File: config.mk
export PLATFORM = ihp-sg13g2
export DESIGN_NAME = chipper_router_p
export DESIGN_NICKNAME = d
export VERILOG_FILES = /design/src/rtl/chipper_router_p.sv
export SDC_FILE = /design/constraint.sdc
export NUM_CORES = 1
export LEC_CHECK = 0
export ABC_AREA = 1
export BUFFER_PORTS_ARGS = -buffer_cell sg13g2_buf_2
export CAP_MARGIN = 20
export CORE_MARGIN = 24
export CORE_UTILIZATION = 54
export CTS_CLUSTER_SIZE = 7
export DETAILED_ROUTE_END_ITERATION = 10
export PLACE_DENSITY_LB_ADDON = 0.2
export SLEW_MARGIN = 0
export SYNTH_ARGS = -nofsm -noshare
export SYNTH_HDL_FRONTEND = slang
export SYNTH_SLANG_ARGS = --single-unit
File: constraint.sdc
create_clock -name clk -period 6.01 [get_ports clk]
set_input_delay 0.601 -clock clk [delete_from_list [all_inputs] [get_ports clk]]
set_output_delay 0.601 -clock clk [all_outputs]
set_load 0.02 [all_outputs]
File: src/rtl/chipper_router_p.sv
// Bufferless deflection router for one mesh node.
// Four links plus a local port; every flit leaves one edge after capture.
module chipper_router_p #(
    parameter int DATA_W = 7,
    parameter int X_W    = 2,
    parameter int Y_W    = 2,
    parameter int MY_X   = 1,
    parameter int MY_Y   = 1,
    parameter int CNT_W  = 16,
    localparam int FLIT_W = 2 + X_W + Y_W + DATA_W
) (
    input  logic              clk,
    input  logic              rst,
    input  logic [FLIT_W-1:0] in_n,
    input  logic [FLIT_W-1:0] in_s,
    input  logic [FLIT_W-1:0] in_e,
    input  logic [FLIT_W-1:0] in_w,
    input  logic [FLIT_W-1:0] inj_flit,
    input  logic              inj_valid,
    output logic              inj_ready,
    output logic [FLIT_W-1:0] out_n,
    output logic [FLIT_W-1:0] out_s,
    output logic [FLIT_W-1:0] out_e,
    output logic [FLIT_W-1:0] out_w,
    output logic [FLIT_W-1:0] ej_flit,
    output logic [CNT_W-1:0]  deflect_cnt
);

    localparam int VB = FLIT_W - 1;
    localparam int GB = FLIT_W - 2;
    localparam int XH = FLIT_W - 3;
    localparam int YH = DATA_W + Y_W - 1;

    localparam logic [2:0] P_N = 3'd0;
    localparam logic [2:0] P_E = 3'd1;
    localparam logic [2:0] P_S = 3'd2;
    localparam logic [2:0] P_W = 3'd3;
    localparam logic [2:0] P_L = 3'd4;

    localparam logic [FLIT_W-1:0] VMASK = {1'b1, {(FLIT_W-1){1'b0}}};

    logic [FLIT_W-1:0] s [4];
    logic [FLIT_W-1:0] f [4];
    logic [FLIT_W-1:0] po [4];
    logic [FLIT_W-1:0] ej_nxt;
    logic [1:0]        prio_ptr;
    logic [2:0]        ndef;
    logic              any_vld;

    function automatic logic [2:0] route(
        input logic [X_W-1:0] dx,
        input logic [Y_W-1:0] dy
    );
        logic [2:0] p;
        if (dx > X_W'(MY_X))      p = P_E;
        else if (dx < X_W'(MY_X)) p = P_W;
        else if (dy > Y_W'(MY_Y)) p = P_N;
        else if (dy < Y_W'(MY_Y)) p = P_S;
        else                      p = P_L;
        return p;
    endfunction

    // Golden slots first, each group in rotating order from ptr.
    function automatic logic [7:0] rank(
        input logic [3:0] gold,
        input logic [1:0] ptr
    );
        logic [7:0] ord;
        logic [2:0] k;
        logic [1:0] idx;
        ord = '0;
        k   = '0;
        for (int g = 1; g >= 0; g--) begin
            for (int i = 0; i < 4; i++) begin
                idx = ptr + 2'(i);
                if (gold[idx] == g[0]) begin
                    ord[2*k[1:0] +: 2] = idx;
                    k = k + 3'd1;
                end
            end
        end
        return ord;
    endfunction

    always_ff @(posedge clk or posedge rst) begin
        if (rst) begin
            s[0] <= '0;
            s[1] <= '0;
            s[2] <= '0;
            s[3] <= '0;
        end else begin
            s[0] <= in_n;
            s[1] <= in_e;
            s[2] <= in_s;
            s[3] <= in_w;
        end
    end

    always_comb begin
        logic [3:0] vld;
        logic [3:0] gold0;
        logic [3:0] gold1;
        logic [2:0] rt0 [4];
        logic [2:0] rt1 [4];
        logic [7:0] ord0;
        logic [7:0] ord1;
        logic [1:0] idx;
        logic [1:0] ej_idx;
        logic       ej_hit;
        logic       placed;
        logic [3:0] taken;
        logic [2:0] p;

        vld    = '0;
        gold0  = '0;
        gold1  = '0;
        ej_idx = '0;
        ej_hit = 1'b0;
        placed = 1'b0;
        taken  = '0;
        idx    = '0;
        p      = '0;
        ndef   = '0;
        inj_ready = 1'b0;
        for (int i = 0; i < 4; i++) begin
            vld[i]   = s[i][VB];
            gold0[i] = s[i][GB];
            rt0[i]   = route(s[i][XH -: X_W], s[i][YH -: Y_W]);
            f[i]     = s[i];
            po[i]    = '0;
            rt1[i]   = P_L;
        end
        any_vld = |vld;

        ord0 = rank(gold0, prio_ptr);
        for (int r = 0; r < 4; r++) begin
            idx = ord0[2*r +: 2];
            if (!ej_hit && vld[idx] && rt0[idx] == P_L) begin
                ej_hit = 1'b1;
                ej_idx = idx;
            end
        end
        if (ej_hit) f[ej_idx] = '0;
        ej_nxt = ej_hit ? s[ej_idx] : '0;

        for (int i = 0; i < 4; i++)
            if (!f[i][VB]) inj_ready = 1'b1;

        if (inj_valid && inj_ready) begin
            for (int i = 0; i < 4; i++) begin
                if (!placed && !f[i][VB]) begin
                    f[i]   = inj_flit | VMASK;
                    placed = 1'b1;
                end
            end
        end

        for (int i = 0; i < 4; i++) begin
            gold1[i] = f[i][GB];
            rt1[i]   = route(f[i][XH -: X_W], f[i][YH -: Y_W]);
        end
        ord1 = rank(gold1, prio_ptr);

        // Productive port if free, else first free port in N,E,S,W.
        for (int r = 0; r < 4; r++) begin
            idx = ord1[2*r +: 2];
            if (f[idx][VB]) begin
                p = rt1[idx];
                if (p != P_L && !taken[p[1:0]]) begin
                    taken[p[1:0]] = 1'b1;
                    po[p[1:0]]    = f[idx];
                end else begin
                    placed = 1'b0;
                    for (int q = 0; q < 4; q++) begin
                        if (!placed && !taken[q]) begin
                            taken[q] = 1'b1;
                            po[q]    = f[idx];
                            placed   = 1'b1;
                        end
                    end
                    ndef = ndef + 3'd1;
                end
            end
        end
    end

    logic [CNT_W:0] cnt_sum;
    assign cnt_sum = {1'b0, deflect_cnt} + (CNT_W+1)'(ndef);

    always_ff @(posedge clk or posedge rst) begin
        if (rst) begin
            out_n       <= '0;
            out_e       <= '0;
            out_s       <= '0;
            out_w       <= '0;
            ej_flit     <= '0;
            prio_ptr    <= '0;
            deflect_cnt <= '0;
        end else begin
            out_n   <= po[0];
            out_e   <= po[1];
            out_s   <= po[2];
            out_w   <= po[3];
            ej_flit <= ej_nxt;
            if (any_vld) prio_ptr <= prio_ptr + 2'd1;
            if (cnt_sum[CNT_W]) deflect_cnt <= '1;
            else                deflect_cnt <= cnt_sum[CNT_W-1:0];
        end
    end

endmodule

File: ihp-sg13g2_excerpts/config.mk
# Some lines of ihp-sg13g2/config.mk
# A value set with ?= is a default, which the design's own settings replace.
export DONT_USE_CELLS += \
sg13g2_lgcp_1 \
sg13g2_sighold \
sg13g2_slgcp_1 \
sg13g2_dfrbp_2
export MIN_ROUTING_LAYER    ?= Metal2
export MAX_ROUTING_LAYER    ?= Metal5
File: ihp-sg13g2_excerpts/tech.lef
# Some lines of ihp-sg13g2/lef/sg13g2_tech.lef
LAYER Metal1
  TYPE ROUTING ;
  DIRECTION HORIZONTAL ;
  PITCH 0.42 ;
  WIDTH 0.16 ;
END Metal1
LAYER Metal2
  TYPE ROUTING ;
  DIRECTION VERTICAL ;
  PITCH 0.48 ;
  WIDTH 0.20 ;
END Metal2
LAYER Metal3
  TYPE ROUTING ;
  DIRECTION HORIZONTAL ;
  PITCH 0.42 ;
  WIDTH 0.20 ;
END Metal3
LAYER Metal4
  TYPE ROUTING ;
  DIRECTION VERTICAL ;
  PITCH 0.48 ;
  WIDTH 0.20 ;
END Metal4
LAYER Metal5
  TYPE ROUTING ;
  DIRECTION HORIZONTAL ;
  PITCH 0.42 ;
  WIDTH 0.20 ;
END Metal5
# Some lines of ihp-sg13g2/lef/sg13g2_stdcell.lef
SITE CoreSite
  CLASS CORE ;
  SIZE 0.48 BY 3.78 ;
END CoreSite
File: ihp-sg13g2_excerpts/setRC.tcl
# Some lines of ihp-sg13g2/setRC.tcl
# kohm/um and pF/um, for estimates until the routed wires are extracted.
set_layer_rc -layer Metal2 -resistance 2.53519E-03 -capacitance 1.69121E-04
set_layer_rc -layer Metal3 -resistance 1.54329E-03 -capacitance 1.82832E-04
set_layer_rc -layer Metal4 -resistance 6.31424E-04 -capacitance 1.66454E-04
set_layer_rc -layer Metal5 -resistance 6.84051E-04 -capacitance 8.57431E-05
set_wire_rc -signal -resistance 2.07259E-03 -capacitance 1.73072E-04
set_wire_rc -clock -resistance 2.48603E-03 -capacitance 1.44812E-04
File: ihp-sg13g2_excerpts/cells.lib
/* Parts of the Liberty data used for synthesis and timing (excerpt, values as in the source). It
   holds, for a selection of cell families, the type with the most instances after synthesis. It
   also covers part of the worst setup path after synthesis. Some of that path's arcs have their
   delay table, in full. Everything else is left out. */
/* ihp-sg13g2/lib/sg13g2_stdcell_typ_1p20V_25C.lib */
library (sg13g2_stdcell_typ_1p20V_25C) {
  delay_model : table_lookup;
  capacitive_load_unit (1,pf);
  leakage_power_unit : "1pW";
  time_unit : "1ns";
  voltage_unit : "1V";
  input_threshold_pct_fall : 50;
  input_threshold_pct_rise : 50;
  nom_temperature : 25;
  nom_voltage : 1.2;
  output_threshold_pct_fall : 50;
  output_threshold_pct_rise : 50;
  slew_lower_threshold_pct_fall : 20;
  slew_lower_threshold_pct_rise : 20;
  slew_upper_threshold_pct_fall : 80;
  slew_upper_threshold_pct_rise : 80;
  operating_conditions (sg13g2_stdcell_typ_1p20V_25C) {
    process : 1;
    temperature : 25;
    voltage : 1.2;
  }
  lu_table_template (TIMING_DELAY_7x7ds1) {
    variable_1 : input_net_transition;
    variable_2 : total_output_net_capacitance;
  }
  cell (sg13g2_a21oi_1) {
    area : 9.072;
    cell_leakage_power : 114.477;
    pin (Y) {
      direction : "output";
      function : "!((A1*A2)+B1)";
      max_capacitance : 0.3;
    }
    pin (A1) {
      direction : "input";
      capacitance : 0.00301392;
      rise_capacitance : 0.00298592;
      fall_capacitance : 0.00304192;
    }
    pin (A2) {
      direction : "input";
      capacitance : 0.00304949;
      rise_capacitance : 0.00309582;
      fall_capacitance : 0.00300316;
    }
    pin (B1) {
      direction : "input";
      capacitance : 0.00287829;
      rise_capacitance : 0.0029488;
      fall_capacitance : 0.00280779;
    }
  }
  cell (sg13g2_inv_1) {
    area : 5.4432;
    cell_leakage_power : 63.0032;
    pin (Y) {
      direction : "output";
      function : "!(A)";
      max_capacitance : 0.3;
    }
    pin (A) {
      direction : "input";
      capacitance : 0.00286745;
      rise_capacitance : 0.0029192;
      fall_capacitance : 0.00281571;
    }
  }
  cell (sg13g2_inv_4) {
    area : 10.8864;
    pin (Y) {
      direction : "output";
      function : "!(A)";
      max_capacitance : 1.2;
      timing () {
        related_pin : "A";
        timing_sense : negative_unate;
        timing_type : combinational;
        cell_fall (TIMING_DELAY_7x7ds1) {
          index_1 ("0.0186, 0.0966, 0.174, 0.3294, 0.6408, 1.263, 2.5074");
          index_2 ("0.001, 0.0936, 0.156, 0.2592, 0.432, 0.72, 1.2");
          values ( \
            "0.0162646, 0.0721143, 0.106943, 0.164463, 0.260761, 0.421334, 0.688736", \
            "0.0319803, 0.117677, 0.155566, 0.214491, 0.310953, 0.471342, 0.73874", \
            "0.0399339, 0.151627, 0.196367, 0.260684, 0.359729, 0.520436, 0.787565", \
            "0.0498548, 0.202455, 0.260076, 0.338028, 0.4494, 0.616963, 0.884761", \
            "0.0632911, 0.277363, 0.355427, 0.458509, 0.59727, 0.791468, 1.07765", \
            "0.0809626, 0.381209, 0.492814, 0.63427, 0.822692, 1.06998, 1.41155", \
            "0.10351, 0.516585, 0.67809, 0.883321, 1.14304, 1.48649, 1.93155" \
          );
        }
      }
    }
    pin (A) {
      direction : "input";
      capacitance : 0.0112211;
      rise_capacitance : 0.0114223;
      fall_capacitance : 0.0110198;
    }
  }
  cell (sg13g2_nand2_1) {
    area : 7.2576;
    cell_leakage_power : 81.2456;
    pin (Y) {
      direction : "output";
      function : "!(A*B)";
      max_capacitance : 0.3;
    }
    pin (A) {
      direction : "input";
      capacitance : 0.00288593;
      rise_capacitance : 0.00292764;
      fall_capacitance : 0.00284422;
    }
    pin (B) {
      direction : "input";
      capacitance : 0.00297812;
      rise_capacitance : 0.00309603;
      fall_capacitance : 0.0028602;
    }
  }
  cell (sg13g2_nand3_1) {
    area : 9.072;
    pin (Y) {
      direction : "output";
      function : "!(A*B*C)";
      max_capacitance : 0.3;
      timing () {
        related_pin : "A";
        timing_sense : negative_unate;
        timing_type : combinational;
        cell_fall (TIMING_DELAY_7x7ds1) {
          index_1 ("0.0186, 0.0966, 0.174, 0.3294, 0.6408, 1.263, 2.5074");
          index_2 ("0.001, 0.0234, 0.039, 0.0648, 0.108, 0.18, 0.3");
          values ( \
            "0.0439296, 0.180243, 0.273306, 0.426913, 0.684112, 1.11264, 1.82685", \
            "0.0694206, 0.217081, 0.310674, 0.464647, 0.722055, 1.15111, 1.86538", \
            "0.0856332, 0.252329, 0.347774, 0.502035, 0.759518, 1.18809, 1.90242", \
            "0.108146, 0.311207, 0.416124, 0.575859, 0.834069, 1.2623, 1.97746", \
            "0.140848, 0.401689, 0.527262, 0.708536, 0.98259, 1.41476, 2.12781", \
            "0.187646, 0.531913, 0.692326, 0.915855, 1.23504, 1.70455, 2.43509", \
            "0.254861, 0.712685, 0.926169, 1.21319, 1.61689, 2.17871, 2.99382" \
          );
        }
      }
    }
    pin (A) {
      direction : "input";
      capacitance : 0.00287977;
      rise_capacitance : 0.00291574;
      fall_capacitance : 0.0028438;
    }
    pin (B) {
      direction : "input";
      capacitance : 0.00300949;
      rise_capacitance : 0.00311491;
      fall_capacitance : 0.00290407;
    }
    pin (C) {
      direction : "input";
      capacitance : 0.00297917;
      rise_capacitance : 0.00310025;
      fall_capacitance : 0.00285809;
    }
  }
}
# The excerpt's cells in the synthesized netlist
[synth_cell_usage]
columns = ["cell", "n", "area_um2"]
rows = [
  ["nand2_1", 372, 2699.8],
  ["inv_1", 185, 1007.0],
  ["a21oi_1", 143, 1297.3],
  ["nand3_1", 123, 1115.9],
  ["inv_4", 1, 10.9],
  ["types not in the excerpt (28)", 746, 12352.5],
  ["all cells", 1570, 18483.4],
]

# Worst setup path after synthesis, arc by arc
# No wires, ideal clock.
[synth_path_start]
kind = "reg2reg"
launch_clock_arrival_ns = 0.0000
[synth_path_arcs]
columns = ["cell", "arc", "edge_in_out", "input_slew_ns", "output_load_pF", "arc_delay_ns", "t_out_ns"]
rows = [
  ["dfrbpq_1", "CLK to Q", "rise to rise", 0.0000, 0.0087, 0.1698, 0.1698],
  ["buf_8", "A to X", "rise to rise", 0.0467, 0.0400, 0.0848, 0.2546],
  ["inv_2", "A to Y", "rise to fall", 0.0344, 0.0113, 0.0342, 0.2888],
  ["buf_8", "A to X", "fall to fall", 0.0258, 0.0295, 0.0765, 0.3653],
  ["nand2_1", "A to Y", "fall to rise", 0.0268, 0.0058, 0.0393, 0.4046],
  ["nand3_1", "A to Y", "rise to fall", 0.0420, 0.0055, 0.0795, 0.4841],
  ["nand2_2", "B to Y", "fall to rise", 0.0729, 0.0359, 0.1016, 0.5857],
  ["inv_4", "A to Y", "rise to fall", 0.0924, 0.0226, 0.0507, 0.6364],
  ["nand2_2", "A to Y", "fall to rise", 0.0355, 0.0090, 0.0369, 0.6733],
  ["nand3_1", "B to Y", "rise to fall", 0.0452, 0.0140, 0.1426, 0.8158],
  ["nand2_2", "A to Y", "fall to rise", 0.1392, 0.0226, 0.0930, 0.9088],
  ["nand2_2", "A to Y", "rise to fall", 0.0760, 0.0083, 0.0617, 0.9705],
  ["[48 not listed]", "n/a", "n/a", "n/a", "n/a", "n/a", "n/a"],
  ["a21oi_1", "A1 to Y", "rise to fall", 0.0407, 0.0028, 0.0559, 4.6071],
  ["nor2b_1", "A to Y", "fall to rise", 0.0438, 0.0085, 0.0888, 4.6958],
  ["nor2b_2", "B_N to Y", "rise to rise", 0.0920, 0.0058, 0.1286, 4.8244],
  ["nor2b_2", "A to Y", "rise to fall", 0.0542, 0.0161, 0.0515, 4.8759],
  ["nor3_2", "C to Y", "fall to rise", 0.0442, 0.0094, 0.0921, 4.9680],
  ["nand4_1", "A to Y", "rise to fall", 0.0976, 0.0082, 0.1436, 5.1116],
  ["nor3_2", "C to Y", "fall to rise", 0.1352, 0.0123, 0.1311, 5.2427],
  ["nand4_1", "A to Y", "rise to fall", 0.1271, 0.0084, 0.1540, 5.3966],
  ["inv_2", "A to Y", "fall to rise", 0.1406, 0.0117, 0.0631, 5.4597],
  ["nand2_2", "A to Y", "rise to fall", 0.0516, 0.0126, 0.0644, 5.5241],
  ["buf_4", "A to X", "fall to fall", 0.0565, 0.0301, 0.1010, 5.6251],
  ["o21ai_1", "B1 to Y", "fall to rise", 0.0386, 0.0014, 0.0338, 5.6589],
]
[synth_capture]
arrival_ns = 5.6589
required_ns = 5.8818
setup_slack_ns = 0.2229

==> metrics.md <==
| Metric | Value |
|---|---|
| Final cycle utilization of the critical path | `1.14` |
| Post-synth top area share | `0.347` |
| Sequential share of the synthesized area | `0.347` |
| Ports | `150` |
| Post-synth top area cell | `dfrbpq_1` |
| Fraction of layout cells with a size suffix above 1 | `0.208` |
| Max clock buf depth | `3` |
| HPWL after DPL | `41200 um` |
| # hold bufs at CTS | `0` |
| CTS Root Cell | `buf_8` |
| Post-route ant nets | `0` |
| IO buf count | `146` |
| # DRC | `0` |
| Final Wtd Congestion | `0.562` |
| Most used cell, CP | `buf_1` |
| Pre-antenna DRT Iters | `5` |
| Crit-path max FO | `7` |
| Number of global-route vias before repair | `12.9k` |
| Min-Delay Path Class | `register to register` |
| TAP cells | `0` |
| Clock Skew | `0.0177 ns` |
| Yosys warns | `1` |
| Post-synthesis compound-gate area fraction | `0.182` |
| Initial Util | `0.551` |
| Post-synthesis simple-gate area fraction | `0.363` |
| Largest net degree at the start of global routing | `17` |
| Pins over their fanout limit | `1` |
| Highest clock rate | `0.146 GHz` |
| First-pass GRT wire length | `84400 um` |
| WL final | `56500 um` |
| Worst-skew pair later-pin latency | `0.38 ns` |
| Worst-Margin Slew | `0.380 ns` |
| Critical path arrival | `7.10 ns` |
| First DRT Iteration DRCs | `1275` |
| Slew HR | `0.848` |
| Die Y | `233 um` |
| CTS Buf Count | `49` |
| Register bit count reported by yosys | `131` |
| Core Rows | `48` |
| Synthesized-area fraction occupied by xor and xnor cells | `0.00785` |
| Failing checks | `max-fanout violations, negative setup slack` |
| H-tree levels | `5` |
| Average wire per standard cell | `25.2 um` |
| Most common cell in the synthesized netlist | `nand2_1` |
| Yosys cell types | `33` |
| Final Util | `0.760` |
| Die area | `54300 um^2` |
| Filler cells | `1541` |
| RSZ-0062 raised after global routing | `true` |
| GRT Total Usage | `0.132` |
| Largest family of logic cells by synthesized area | `simple AND/OR/NAND/NOR gates` |
| # clock sinks | `131` |
| Hold EP | `deflect_cnt[15]$_DFF_PP0_` |
| CTS tree | `built` |
| Mux share of post-synthesis cell area | `0` |
| R2r setup slk | `-0.84 ns` |
| Crit path capture type | `register` |
| Worst hold margin | `0.303 ns` |
| Slowest CP cell | `dfrbpq_2` |
| Initial antenna violation count | `0` |
| FF-to-FF Start | `prio_ptr[0]$_DFFE_PP0P_` |
| Most frequently used flop master after synthesis | `dfrbpq_1` |
| Fin. Hold Viols | `0` |
| Final setup viols | `62` |
| Final min period | `6.85 ns` |
| Via count | `13.8k` |
| Crit path required time | `6.26 ns` |
| Hold Path Stages | `1` |
| Synth Instances | `1570` |
| Status | `complete, but fails checks` |
| Maxcap violations | `0` |
| Die width | `233 um` |
| GR Overflow Total | `0` |
| Reg2Reg Capture Point | `out_w[8]$_DFF_PP0_` |
| Final Max Tran Viols | `0` |
| Via/cell ratio | `6.17` |
| Mapped Area | `18500 um^2` |
| CP startpoint kind | `register` |
| Nets | `2310` |
| Reg2Reg Depth | `76` |
| Synth area leaders | `dfrbpq_1, nand2_1, a21oi_1` |
| Diode count | `0` |
| Post-route setup slack | `-0.843 ns` |
| Hold Crit Start | `deflect_cnt[15]$_DFF_PP0_` |
| Critical path class | `register to register` |
| Clock transition at path regs | `0.03 ns` |
| Avg Cell Area, Syn | `11.8 um^2` |
| Synth top cells by count | `nand2_1, inv_1, a21oi_1, o21ai_1, dfrbpq_1` |
| Max incr delay on CP | `0.24 ns` |
| Core area | `33500 um^2` |
| P&R area growth vs syn | `37.8%` |
## per-layer routing
layer	wire (um)	vias to the layer above	track usage	part of all wire
Metal5	166	-	0	0.0029
Metal4	7150	28	0.0162	0.13
Metal3	23900	988	0.204	0.42
Metal2	25300	6226	0.324	0.45
Metal1	-	6603	-	-
## flip-flops by register name (all words and copies together), names as in the netlist
| signal | flops |
|---|---|
| prio_ptr | 2 |
| out_n | 13 |
| ej_flit | 9 |
| s | 52 |
| out_e | 13 |
| deflect_cnt | 16 |
| out_w | 13 |
| out_s | 13 |
## kinds of logic (layout without fill, tap and decap cells)
family,count (synthesis),after routing
and+or+nand+nor,805,805
other,1,2
AOI/OAI and AO/OA,348,348
buffers and inverters,275,947
DFF,131,131
xor gates and xnor gates,10,10
## stage by stage
step | instances | setup WS (ns) | TNS [ns] | cell area, um^2
6_report | 2243 | -0.843 | -30.39 | 25500
4_1_cts | 2225 | -0.274 | -6.21 | 24900
5_1_grt | 2243 | -1.33 | -59.26 | 25500
3_3_place_gp | 2003 | -0.172 | -2.35 | 21800
3_5_place_dp | 2003 | -0.482 | -7.18 | 21800
2_1_floorplan | 1571 | 0.223 | 0 | 18500
## worst max-delay path by stage
stage / start / endpoint / depth (start not counted)
2_1_floorplan: prio_ptr[0]$_DFFE_PP0P_ / deflect_cnt[7]$_DFF_PP0_ / 71
3_3_place_gp: prio_ptr[0]$_DFFE_PP0P_ / deflect_cnt[10]$_DFF_PP0_ / 69
3_5_place_dp: prio_ptr[0]$_DFFE_PP0P_ / deflect_cnt[9]$_DFF_PP0_ / 66
4_1_cts: prio_ptr[0]$_DFFE_PP0P_ / deflect_cnt[0]$_DFF_PP0_ / 71
5_1_grt: prio_ptr[0]$_DFFE_PP0P_ / deflect_cnt[0]$_DFF_PP0_ / 74
6_report: prio_ptr[0]$_DFFE_PP0P_ / out_w[8]$_DFF_PP0_ / 76
## layout by cell type (no fill, tap or decap), types with 7 or more instances in the layout
cell type  count
buf_1        495
nand2_1      301
inv_1        178
buf_2        177
o21ai_1      134
a21oi_1      134
dfrbpq_1     129
nand2_2      125
nand3_1      123
nor2_1       107
buf_8         50
a22oi_1       45
nand4_1       36
nor2_2        28
inv_2         19
buf_16        17
nand2b_1      15
nor2b_1       15
nor3_1        14
a21oi_2       13
nor2b_2       12
a21o_1        11
a221oi_1      11
and3_1         9
xnor2_1        8
nor3_2         7
## repair_timing
action,4_1_cts,5_1_grt
endpoints found under the setup margin,25,68
cloned,0,0
setup buffers,172,67
resized for setup,83,88
pin swaps,67,49
## layout make-up
| class | count | area [um^2] | share of cell area |
|---|---|---|---|
| tie cells | 2 | 14.5 | 0.000570 |
| multi-input cells | 1163 | 10600 | 0.418 |
| repair buffers | 696 | 5730 | 0.225 |
| flip-flops and latches | 131 | 6420 | 0.252 |
| inverters | 199 | 1140 | 0.0449 |
| clock inverters | 3 | 16.3 | 0.000641 |
| clock buffers | 49 | 1500 | 0.0590 |
## worst max-delay path: cells and delay by family, from the launching register on
kind | cells | cell delay [ns]
compound gates | 6 | 0.51
buf+inv | 33 | 2.58
simple gates | 37 | 3.38
flops | 1 | 0.24
Power is not shown: default switching activity piles up to over one toggle a cycle in this logic, so the estimate is an artifact.
